## config.mk

```make
export PLATFORM = asap7
export DESIGN_NAME = shift_sequencer
export DESIGN_NICKNAME = d
export VERILOG_FILES = /design/src/rtl/shift_sequencer.sv
export SDC_FILE = /design/constraint.sdc
export NUM_CORES = 1
export LEC_CHECK = 0
export BUFFER_PORTS_ARGS = -buffer_cell BUFx2_ASAP7_75t_R
export CORE_UTILIZATION = 52
export CORNER = BC
export DETAILED_ROUTE_END_ITERATION = 10
export PLACE_DENSITY = 0.8
export SETUP_SLACK_MARGIN = 50.0
export SLEW_MARGIN = 10
export SYNTH_ARGS = -nofsm -noshare
export SYNTH_HDL_FRONTEND = slang
export SYNTH_SLANG_ARGS = --single-unit
```

## constraint.sdc

```tcl
# times in ps, capacitances in fF
create_clock -name clock -period 180 [get_ports clock]
set_clock_uncertainty 5 [all_clocks]
set_input_delay 36 -clock clock [delete_from_list [all_inputs] [get_ports clock]]
set_output_delay 36 -clock clock [all_outputs]
set_load 0.5 [all_outputs]
```

## src/rtl/shift_sequencer.sv

```systemverilog
// Full-duplex shift sequencer: parallel word out serially on ser_out while ser_in is captured, MSB- or LSB-first.
// Latency: WIDTH*DIV+1 cycles from accept to out_valid; one word per WIDTH*DIV+2 cycles with out_ready held high.
// Backpressure: in_ready only in IDLE; DONE holds out_valid/out_data until out_ready. Macro SHIFT_SEQ_DIR_EN adds lsb_first.
module shift_sequencer #(
    parameter int WIDTH = 8,
    parameter int DIV   = 1
) (
    input  logic             clock,
    input  logic             reset_L,
    input  logic             in_valid,
    output logic             in_ready,
    input  logic [WIDTH-1:0] in_data,
`ifdef SHIFT_SEQ_DIR_EN
    input  logic             lsb_first,
`endif
    output logic             ser_out,
    input  logic             ser_in,
    output logic             ser_en,
    output logic             busy,
    output logic             out_valid,
    input  logic             out_ready,
    output logic [WIDTH-1:0] out_data
);

    typedef enum logic [1:0] {IDLE, SHIFT, DONE} state_t;

    localparam int DW = (DIV > 1) ? $clog2(DIV) : 1;
    localparam int CW = $clog2(WIDTH + 1);
    localparam logic [DW-1:0] DIV_LAST = DW'(DIV - 1);
    localparam logic [CW-1:0] CNT_LAST = CW'(WIDTH - 1);

    state_t           state;
    logic [WIDTH-1:0] sr;
    logic [DW-1:0]    div_cnt;
    logic [CW-1:0]    bit_cnt;
    logic             lsb_q;
    logic             tick;

    assign tick = (state == SHIFT) && (div_cnt == DIV_LAST);

`ifdef SHIFT_SEQ_DIR_EN
    // Bit order is frozen at accept so lsb_first may change freely mid-transfer.
    always_ff @(posedge clock or negedge reset_L) begin
        if (!reset_L) begin
            lsb_q <= 1'b0;
        end else if (state == IDLE && in_valid) begin
            lsb_q <= lsb_first;
        end
    end
`else
    assign lsb_q = 1'b0;
`endif

    always_ff @(posedge clock or negedge reset_L) begin
        if (!reset_L) begin
            state   <= IDLE;
            sr      <= '0;
            div_cnt <= '0;
            bit_cnt <= '0;
        end else begin
            case (state)
                IDLE: begin
                    if (in_valid) begin
                        sr      <= in_data;
                        div_cnt <= '0;
                        bit_cnt <= '0;
                        state   <= SHIFT;
                    end
                end
                SHIFT: begin
                    if (tick) begin
                        div_cnt <= '0;
                        sr      <= lsb_q ? {ser_in, sr[WIDTH-1:1]} : {sr[WIDTH-2:0], ser_in};
                        bit_cnt <= bit_cnt + CW'(1);
                        if (bit_cnt == CNT_LAST) begin
                            state <= DONE;
                        end
                    end else begin
                        div_cnt <= div_cnt + DW'(1);
                    end
                end
                DONE: begin
                    // Return to IDLE rather than accepting directly: one bubble per word.
                    if (out_ready) begin
                        state <= IDLE;
                    end
                end
                default: state <= IDLE;
            endcase
        end
    end

    assign in_ready  = reset_L && (state == IDLE);
    assign busy      = (state == SHIFT);
    assign ser_en    = tick;
    assign ser_out   = (state == SHIFT) && (lsb_q ? sr[0] : sr[WIDTH-1]);
    assign out_valid = (state == DONE);
    assign out_data  = (state == DONE) ? sr : '0;

endmodule

```

== Yosys cells after proc, flatten, opt, wreduce, memory -nomap -nowiden ==
Cells that the tools add are included.
Word-level totals
  bits in read-only memories: 0
  memories kept: 0
  RAM bits: 0
  register bits: 15
  input bits: 13
  bits in latches: 0
  output and inout bits: 13
  word-level logic and storage cells: 37
Cells by class
  shifts and indexed selects: 0
  bitwise operators: 1
  reduce and logical (&&, ||, !) cells: 8
  magnitude comparators: 0
  muxes and demuxes: 15
  multipliers: 0
  divide/modulo/power cells: 0
  eq/ne operators: 7
  add/subtract/negate cells: 2
Operator list (number)
  two-way mux 8 bit: 3
  case mux 8 bit (2 select lines): 1
  two-way mux 2 bit: 4
  two-way mux 4 bit: 2
  case mux 4 bit (2 select lines): 1
  case mux 2 bit (3 select lines): 1
  adder 4 x 1 -> 4 bit, second input constant: 1
  == test 4 x 3 -> 1 bit, second input constant: 1
  inequality test 2 x 1 -> 1 bit, second input constant: 2
  inequality test 2 bit, second input constant: 2
  AND reduction 4 bit: 1
  logical AND 1 bit: 3
  AND reduction 3 bit: 1
  == test 2 x 1 -> 1 bit, second input constant: 1
  == test 2 bit, second input constant: 1
  zero test 2 bit: 1
  two-way mux 1 bit: 2
  case mux 1 bit (2 select lines): 1
  AND reduction 2 bit: 1
  nonzero test 2 bit: 1
  adder 1 bit, second input constant: 1
  inverter 1 bit: 1

== Longest topological paths before layout ==
Gate-level depths: netlist (run 1).
  word-level depth: 4
  gate-level depth with buffers: 5
  mapped depth without buffers: 5

== Least setup slack after synthesis (run 1) ==
OpenSTA, ideal clock, no wires.
  path kind: reg2reg
  from: register state[1]
  to: register sr[5]
  buffers on the path: 1
  required time: 159.9 ps
  arrival time: 125.5 ps
  slack: 34.4 ps
  setup time: 15.1 ps
  cell stages (with the launch flop): 6
  period minus slack after synthesis: 145.6 ps
  cell sequence: DFFASRHQNx1 > BUFx12f > INVx5 > OR3x1 > OA211x2 > AOI21x1
On the way
  cells in the longest elaborated chain, start to end: 4
  elaborated cells on any way between the ends: 8
  classes of those cells: eq/ne: 3; mux: 1; reduce/logical: 4
Ends and longest elaborated chain
  start, declared: RTL line 32  | state_t state;
  start signal, assigned: RTL line 56  | state <= IDLE;
  start signal, assigned: RTL line 67  | state <= SHIFT;
  start signal, assigned: RTL line 76  | state <= DONE;
  == test 2 x 1 -> 1 bit: RTL line 39, 61
  logical AND 1 bit: RTL line 39  | assign tick = (state == SHIFT) && (div_cnt == DIV_LAST);
  inequality test 2 bit (no line)
  AND reduction 3 bit (no line)
  end signal, assigned: RTL line 64  | sr <= in_data;
  end signal, assigned: RTL line 73  | sr <= lsb_q ? {ser_in, sr[WIDTH-1:1]} : {sr[WIDTH-2:0], ser_in};
  end, declared: RTL line 33  | logic [WIDTH-1:0] sr;
Several ways; a longest one is shown, not always the timed one.
A chain may end at the register's enable or synchronous reset.

== Worst setup path in the final report (run 1) ==
  from: register state[1]
  to: output out_data[7]
On the way
  cells in the longest elaborated chain, start to end: 2
Ends and longest elaborated chain
  == test 2 bit: RTL line 98  | assign out_data = (state == DONE) ? sr : '0;
  two-way mux 8 bit: RTL line 98
  end, declared: RTL line 22  | output logic [WIDTH-1:0] out_data
No other way between the ends.

==> results of run 1 <==
-- timing repair --
item / in CTS / in global routing
setup buffers: 20 / 3
setup endpoints to repair: 27 / 27
pin swaps: 11 / 13
gates resized for setup: 25 / 7
-- per-layer routing --
metal	vias up	routed length, µm
M4	20	40
M5	2	18
M7	-	0
M6	0	0
M3	117	158
M2	603	93
M1	412	-
-- registers in the layout, indices dropped and copies added (netlist names) --
register / flops
state: 2
sr: 8
bit_cnt: 4
-- through the flow --
step,std cells,hold WS [ps]
after floorplan,102,14.1
after CTS,185,5.69
final,188,5.82
after detailed placement,162,33.5
after global routing,188,5.82
after global placement,162,33.1
-- cell families after synthesis --
group | Yosys count | share of synthesized area, %
compound gates | 28 | 25.0
simple gates | 28 | 21.0
flops | 14 | 43.5
other cells | 1 | 0.358
buf+inv | 18 | 10.2
-- Yosys cell counts (all sizes together) --
cell type | number | area [µm²]
DFFASRHQN | 14 | 5.31
INV | 15 | 0.802
AO22 | 1 | 0.131
AND3 | 5 | 0.437
AND2 | 1 | 0.0875
NAND2 | 3 | 0.379
NOR2 | 9 | 0.787
OA21 | 4 | 0.408
OAI21 | 4 | 0.467
OR3 | 8 | 0.700
AO21 | 6 | 0.525
AOI21 | 7 | 0.816
BUF | 3 | 0.437
OA211 | 6 | 0.700
OR2 | 2 | 0.175
TIEHI | 1 | 0.0437
-- worst reg2reg max path, delay by kind of cell (launching register included) --
kind,cells,stage delay [ps]
buffers and inverters,4,48
AOI/OAI and AO/OA,3,64
DFF,1,45
-- power breakdown --
group | leakage, nW | switching (mW) | internal [mW] | total, mW
sequential | 1.64 | 0.0650 | 0.205 | 0.270
clock | 0.130 | 0.0349 | 0.0226 | 0.0576
combinational | 9.71 | 0.246 | 0.323 | 0.569
-- layout make-up --
type / instances / area (µm²) / share of cell area (%)
Inverter: 15 / 0.875 / 4.68
Timing Repair Buffer: 52 / 4.90 / 26.2
Tap cell: 34 / 0.991 / 5.30
Multi-Input combinational cell: 56 / 5.79 / 31.0
Clock buffer: 3 / 0.219 / 1.17
Tie cell: 14 / 0.612 / 3.28
Sequential cell: 14 / 5.31 / 28.4
-- worst paths after layout --
path	start	to	slack (ps)	cells after the start
setup / recovery	state[1]$_DFFE_PN0P_	out_data[7]	-10	6
hold reg to reg	bit_cnt[3]$_DFFE_PN0P_	bit_cnt[3]$_DFFE_PN0P_	34	1
max in group asynchronous	reset_L	sr[4]$_DFFE_PN0P_	146	2
hold / removal	out_ready	state[1]$_DFFE_PN0P_	6	2
min in group asynchronous	reset_L	sr[6]$_DFFE_PN0P_	9	2
setup reg to reg	state[0]$_DFFE_PN0P_	sr[7]$_DFFE_PN0P_	5	7
==> results.ini, run 1 <==
[synthesis]
ys_ff_latch=14
syn_area_per_cell_um2=0.137
syn-cell-area_um2=12.2
synth_warnings=1
syn_inst=89
synth.distinct_cells=21
yosysSeqAreaShare_pct=43.5

[setup_path]
start_kind=flip-flop
worstSetupPathType=flip-flop to output port
critPathMaxStageDelay_ps=44
path_delay_family=buffers and inverters
cpMaxStageDelayCell=DFFASRHQNx1
crit_chain=BUFx6f -> INVx8 -> NAND2x2 -> BUFx6f -> NOR2x1 -> BUFx3
cp-end-kind=output port
cpMostUsedCell=BUFx6f
critical_path_required_ps=139
cp_num_buf_inv=4
cp.arrival_ps=149
crit_fanout=4

[placement]
post-place-ws_ps=16.3
place_area_um2=15.5
portBuffers=25
gp_congestion=0.491
post-dp-hpwl_um=192

[floorplan]
die_w_um=6.84
dieArea_um2=46.8
die_y_um=6.84
core_region_area_um2=22.1
start_util_pct=55.3
num_rows=17
pin_count=26

[job]
drv_cap=0

[grt]
grt_pass1_wl_um=462
grtUsagem3_pct=15.1
top_usage_layer=M2
track_usage_pct=7.59
grt_pass1_vias=1068
grtUsagem4_pct=2.32
grt-ovfl-total=0
grtUsagem2_pct=15.7
grt_max_degree=15

[drt]
drcViolationCount=0
routed_via_density=6.14
drt-pass1-iter-count=2
vias=1154
routed_wl_um=311
drt_iter0_markers=7
antenna_left=0
wl_per_cell_um=1.65

[sta]
post-route-min-period_ps=190
setup_tns_ps=-64.9
slew_headroom_pct=84.8
fin_crit_sh_pct=106
grt_setup_unrepaired=yes
layout_setup_ws_ps=-10.4
finalHoldViolations=0
drv_slew=0
max_freq_ghz=5.25
tightestPinTransition_ps=48.7
setup_violations=11

[cts]
cts.sinks=14
cts_buffers=3
htreeDepth=1
cts_tree=done
clk_latency_ps=30
cts_buffer_depth=2
clk_pin_slew_ps=17
cts_hold_buf=0
root_buffer=BUFx2

[final_layout]
layout_commonest_cell=BUFx3
layout_common_cells=31 x BUFx3, 15 x BUFx2, 14 x DFFASRHQNx1, 14 x TIEHIx1, 11 x INVx1
layout.nets=169
diodes=0
fin_util_pct=84.7
drive_gt1_share_pct=50.0
final_cell_area_um2=18.7
syn2layout_area_growth_pct=53.2
fillers=98

[power_and_ir_drop]
finalPower_mw=0.897
p_per_area_mw_per_mm2=48000
p_leak_nw=11.5
irDropWorstVdd_uv=17600

[outcome]
failed_checks=negative setup slack
status=finished with violations

[worst_hold_path]
hold_class=primary input to flip-flop

Note: power is estimated with default switching activity, not from simulation.
==> run 2, diff against run 1 <==
--- a/config.mk
+++ b/config.mk
@@ -11,7 +11,7 @@
 export DETAILED_ROUTE_END_ITERATION = 10
 export PLACE_DENSITY = 0.8
 export SETUP_SLACK_MARGIN = 50.0
-export SLEW_MARGIN = 10
+export SLEW_MARGIN = 30
 export SYNTH_ARGS = -nofsm -noshare
 export SYNTH_HDL_FRONTEND = slang
 export SYNTH_SLANG_ARGS = --single-unit
==> constraint.sdc (replaced) <==
# times in ps, capacitances in fF
create_clock -name clock -period 180 [get_ports clock]
set_clock_uncertainty 5 [all_clocks]
set_input_delay 36 -clock clock [delete_from_list [all_inputs] [get_ports clock]]
set_output_delay 36 -clock clock [all_outputs]
set_load 1 [all_outputs]
==> results.ini, run 2 (synthesized netlist as in run 1, its figures left out) <==
[grt]
grt-ovfl-total=0  ; unchanged
track_usage_pct=7.59  ; unchanged
grt_pass1_vias=1020  ; -4.5%
grt_pass1_wl_um=462  ; unchanged
grt_max_degree=15  ; unchanged

[placement]
post-dp-hpwl_um=192  ; +0.31%
post-place-ws_ps=15.6  ; -0.662 ps
portBuffers=25  ; unchanged
gp_congestion=0.496  ; +1.1%

[drt]
drt-pass1-iter-count=2  ; unchanged
drcViolationCount=0  ; unchanged
antenna_left=0  ; unchanged
routed_via_density=5.91  ; -3.7%
wl_per_cell_um=1.65  ; -0.55%
routed_wl_um=306  ; -1.6%
vias=1099  ; -4.8%
drt_iter0_markers=47  ; +40

[job]
drv_cap=0  ; unchanged

[cts]
cts_tree=done
root_buffer=BUFx2
cts.sinks=14  ; unchanged
cts_buffers=3  ; unchanged
htreeDepth=1  ; unchanged
clk_pin_slew_ps=17  ; about the same
clk_latency_ps=31  ; about the same
cts_buffer_depth=2  ; unchanged
cts_hold_buf=0  ; unchanged

[setup_path]
cpMaxStageDelayCell=DFFASRHQNx1
worstSetupPathType=flip-flop to output port
critPathMaxStageDelay_ps=44  ; about the same
cp.arrival_ps=150  ; about the same
crit_fanout=5  ; +1
cpMostUsedCell=BUFx6f
crit_chain=BUFx6f -> INVx8 -> NAND2x2 -> BUFx6f -> NOR2x1 -> BUFx3
cp-end-kind=output port
critical_path_required_ps=139  ; about the same
start_kind=flip-flop

[final_layout]
syn2layout_area_growth_pct=51.1
layout_common_cells=29 x BUFx3, 15 x BUFx2, 14 x DFFASRHQNx1, 14 x TIEHIx1, 11 x INVx1
regArea_um2=5.31  ; unchanged
multiInputGateArea_um2=5.85  ; +1.0%
fillers=105  ; +7.1%
diodes=0  ; unchanged
drive_gt1_share_pct=49.3  ; -0.66 points
largest_reg_flops=8  ; unchanged
top_register=sr
layout.nets=167  ; -1.2%
fin_util_pct=83.6  ; -1.1 points
layout_commonest_cell=BUFx3
top_regs=sr x8, bit_cnt x4, state x2

[floorplan]
num_rows=17  ; unchanged
die_y_um=6.84  ; unchanged
die_w_um=6.84  ; unchanged
pin_count=26  ; unchanged
start_util_pct=55.3  ; unchanged
core_region_area_um2=22.1  ; unchanged
dieArea_um2=46.8  ; unchanged

[power_and_ir_drop]
p_per_area_mw_per_mm2=48300  ; +0.80%
intPower_mw=0.541  ; -1.6%
p_seq_share_pct=30.7  ; +0.6 points
clkPwrFrac_pct=6.6  ; +0.2 points
power_switching_mw=0.350  ; +1.2%
swShare_pct=39.3  ; +0.68 points
finalPower_mw=0.892  ; -0.54%
comb_power_share_pct=62.7  ; -0.8 points
p_leak_nw=11.2  ; -2.3%
irDropWorstVdd_uv=18600  ; +5.5%

[sta]
max_freq_ghz=5.23  ; -0.36%
layout_setup_ws_ps=-11.1  ; -0.682 ps
slew_headroom_pct=85.2  ; +0.44 points
drv_slew=0  ; unchanged
setup_violations=13  ; +2
setup_tns_ps=-105  ; -40.5 ps
fin_crit_sh_pct=106  ; +0.38 points
grt_setup_unrepaired=yes
tightestPinTransition_ps=47.3  ; -1.39 ps
post-route-min-period_ps=191  ; +0.682 ps
finalHoldViolations=0  ; unchanged

[outcome]
failed_checks=negative setup slack
status=finished with violations

[worst_hold_path]
hold_class=primary input to flip-flop

## run 2: worst max-delay path, delay by kind of cell (launching register included)
kind	cells	cell delay, ps
and+or+nand+nor	2	18
DFF	1	44
buffers and inverters	4	55
## run 2: final timing paths
kind | from | end | slack (ps) | cells after the start
max in group asynchronous | reset_L | sr[0]$_DFFE_PN0P_ | 148 | 2
min | out_ready | state[1]$_DFFE_PN0P_ | 3 | 2
min in group asynchronous | reset_L | sr[5]$_DFFE_PN0P_ | 10 | 2
max | state[1]$_DFFE_PN0P_ | out_data[6] | -11 | 6
max reg2reg | state[1]$_DFFE_PN0P_ | sr[6]$_DFFE_PN0P_ | 8 | 7
min reg2reg | bit_cnt[3]$_DFFE_PN0P_ | bit_cnt[3]$_DFFE_PN0P_ | 34 | 1
## run 2: layer usage
metal | vias up | wire length, µm | GRT usage, %
M4 | 24 | 41 | 2.74
M7 | - | 0 | 0
M5 | 0 | 16 | 4.20
M6 | 0 | 0 | 0
M2 | 563 | 98 | 16.6
M1 | 410 | - | -
M3 | 102 | 150 | 13.9
## run 2: layout make-up
cell class / count / share of cell area (%)
well taps: 34 / 5.38
repair buffers: 49 / 24.8
multi-input cells: 57 / 31.7
flip-flops and latches: 14 / 28.8
tie cells: 14 / 3.32
inverters: 15 / 4.82
clock buffers: 3 / 1.19
## run 2: through the flow
stage / cells / hold WS (ps) / instance area (µm²)
final: 186 / 3.44 / 18.4
after global routing: 186 / 1.77 / 18.4
after CTS: 181 / 3.89 / 17.8
after detailed placement: 163 / 33.5 / 15.7
after global placement: 163 / 33.3 / 15.7
after floorplan: 102 / 14.1 / 12.9
## run 2: timing repair
action	in CTS	in global routing
setup endpoints to repair	27	27
setup buffers	14	5
cloned	1	0
pin swaps	7	6
gates resized for setup	22	8
endpoints found under the hold margin	0	0
## run 2: power groups by stage
stage               sequential, mW  clock [mW]  combinational, mW
finish                       0.273      0.0591              0.559
CTS                          0.272      0.0594              0.507
global route                 0.276      0.0636              0.576
floorplan                    0.265           0              0.372
detailed placement           0.277           0              0.422
global placement             0.274           0              0.418
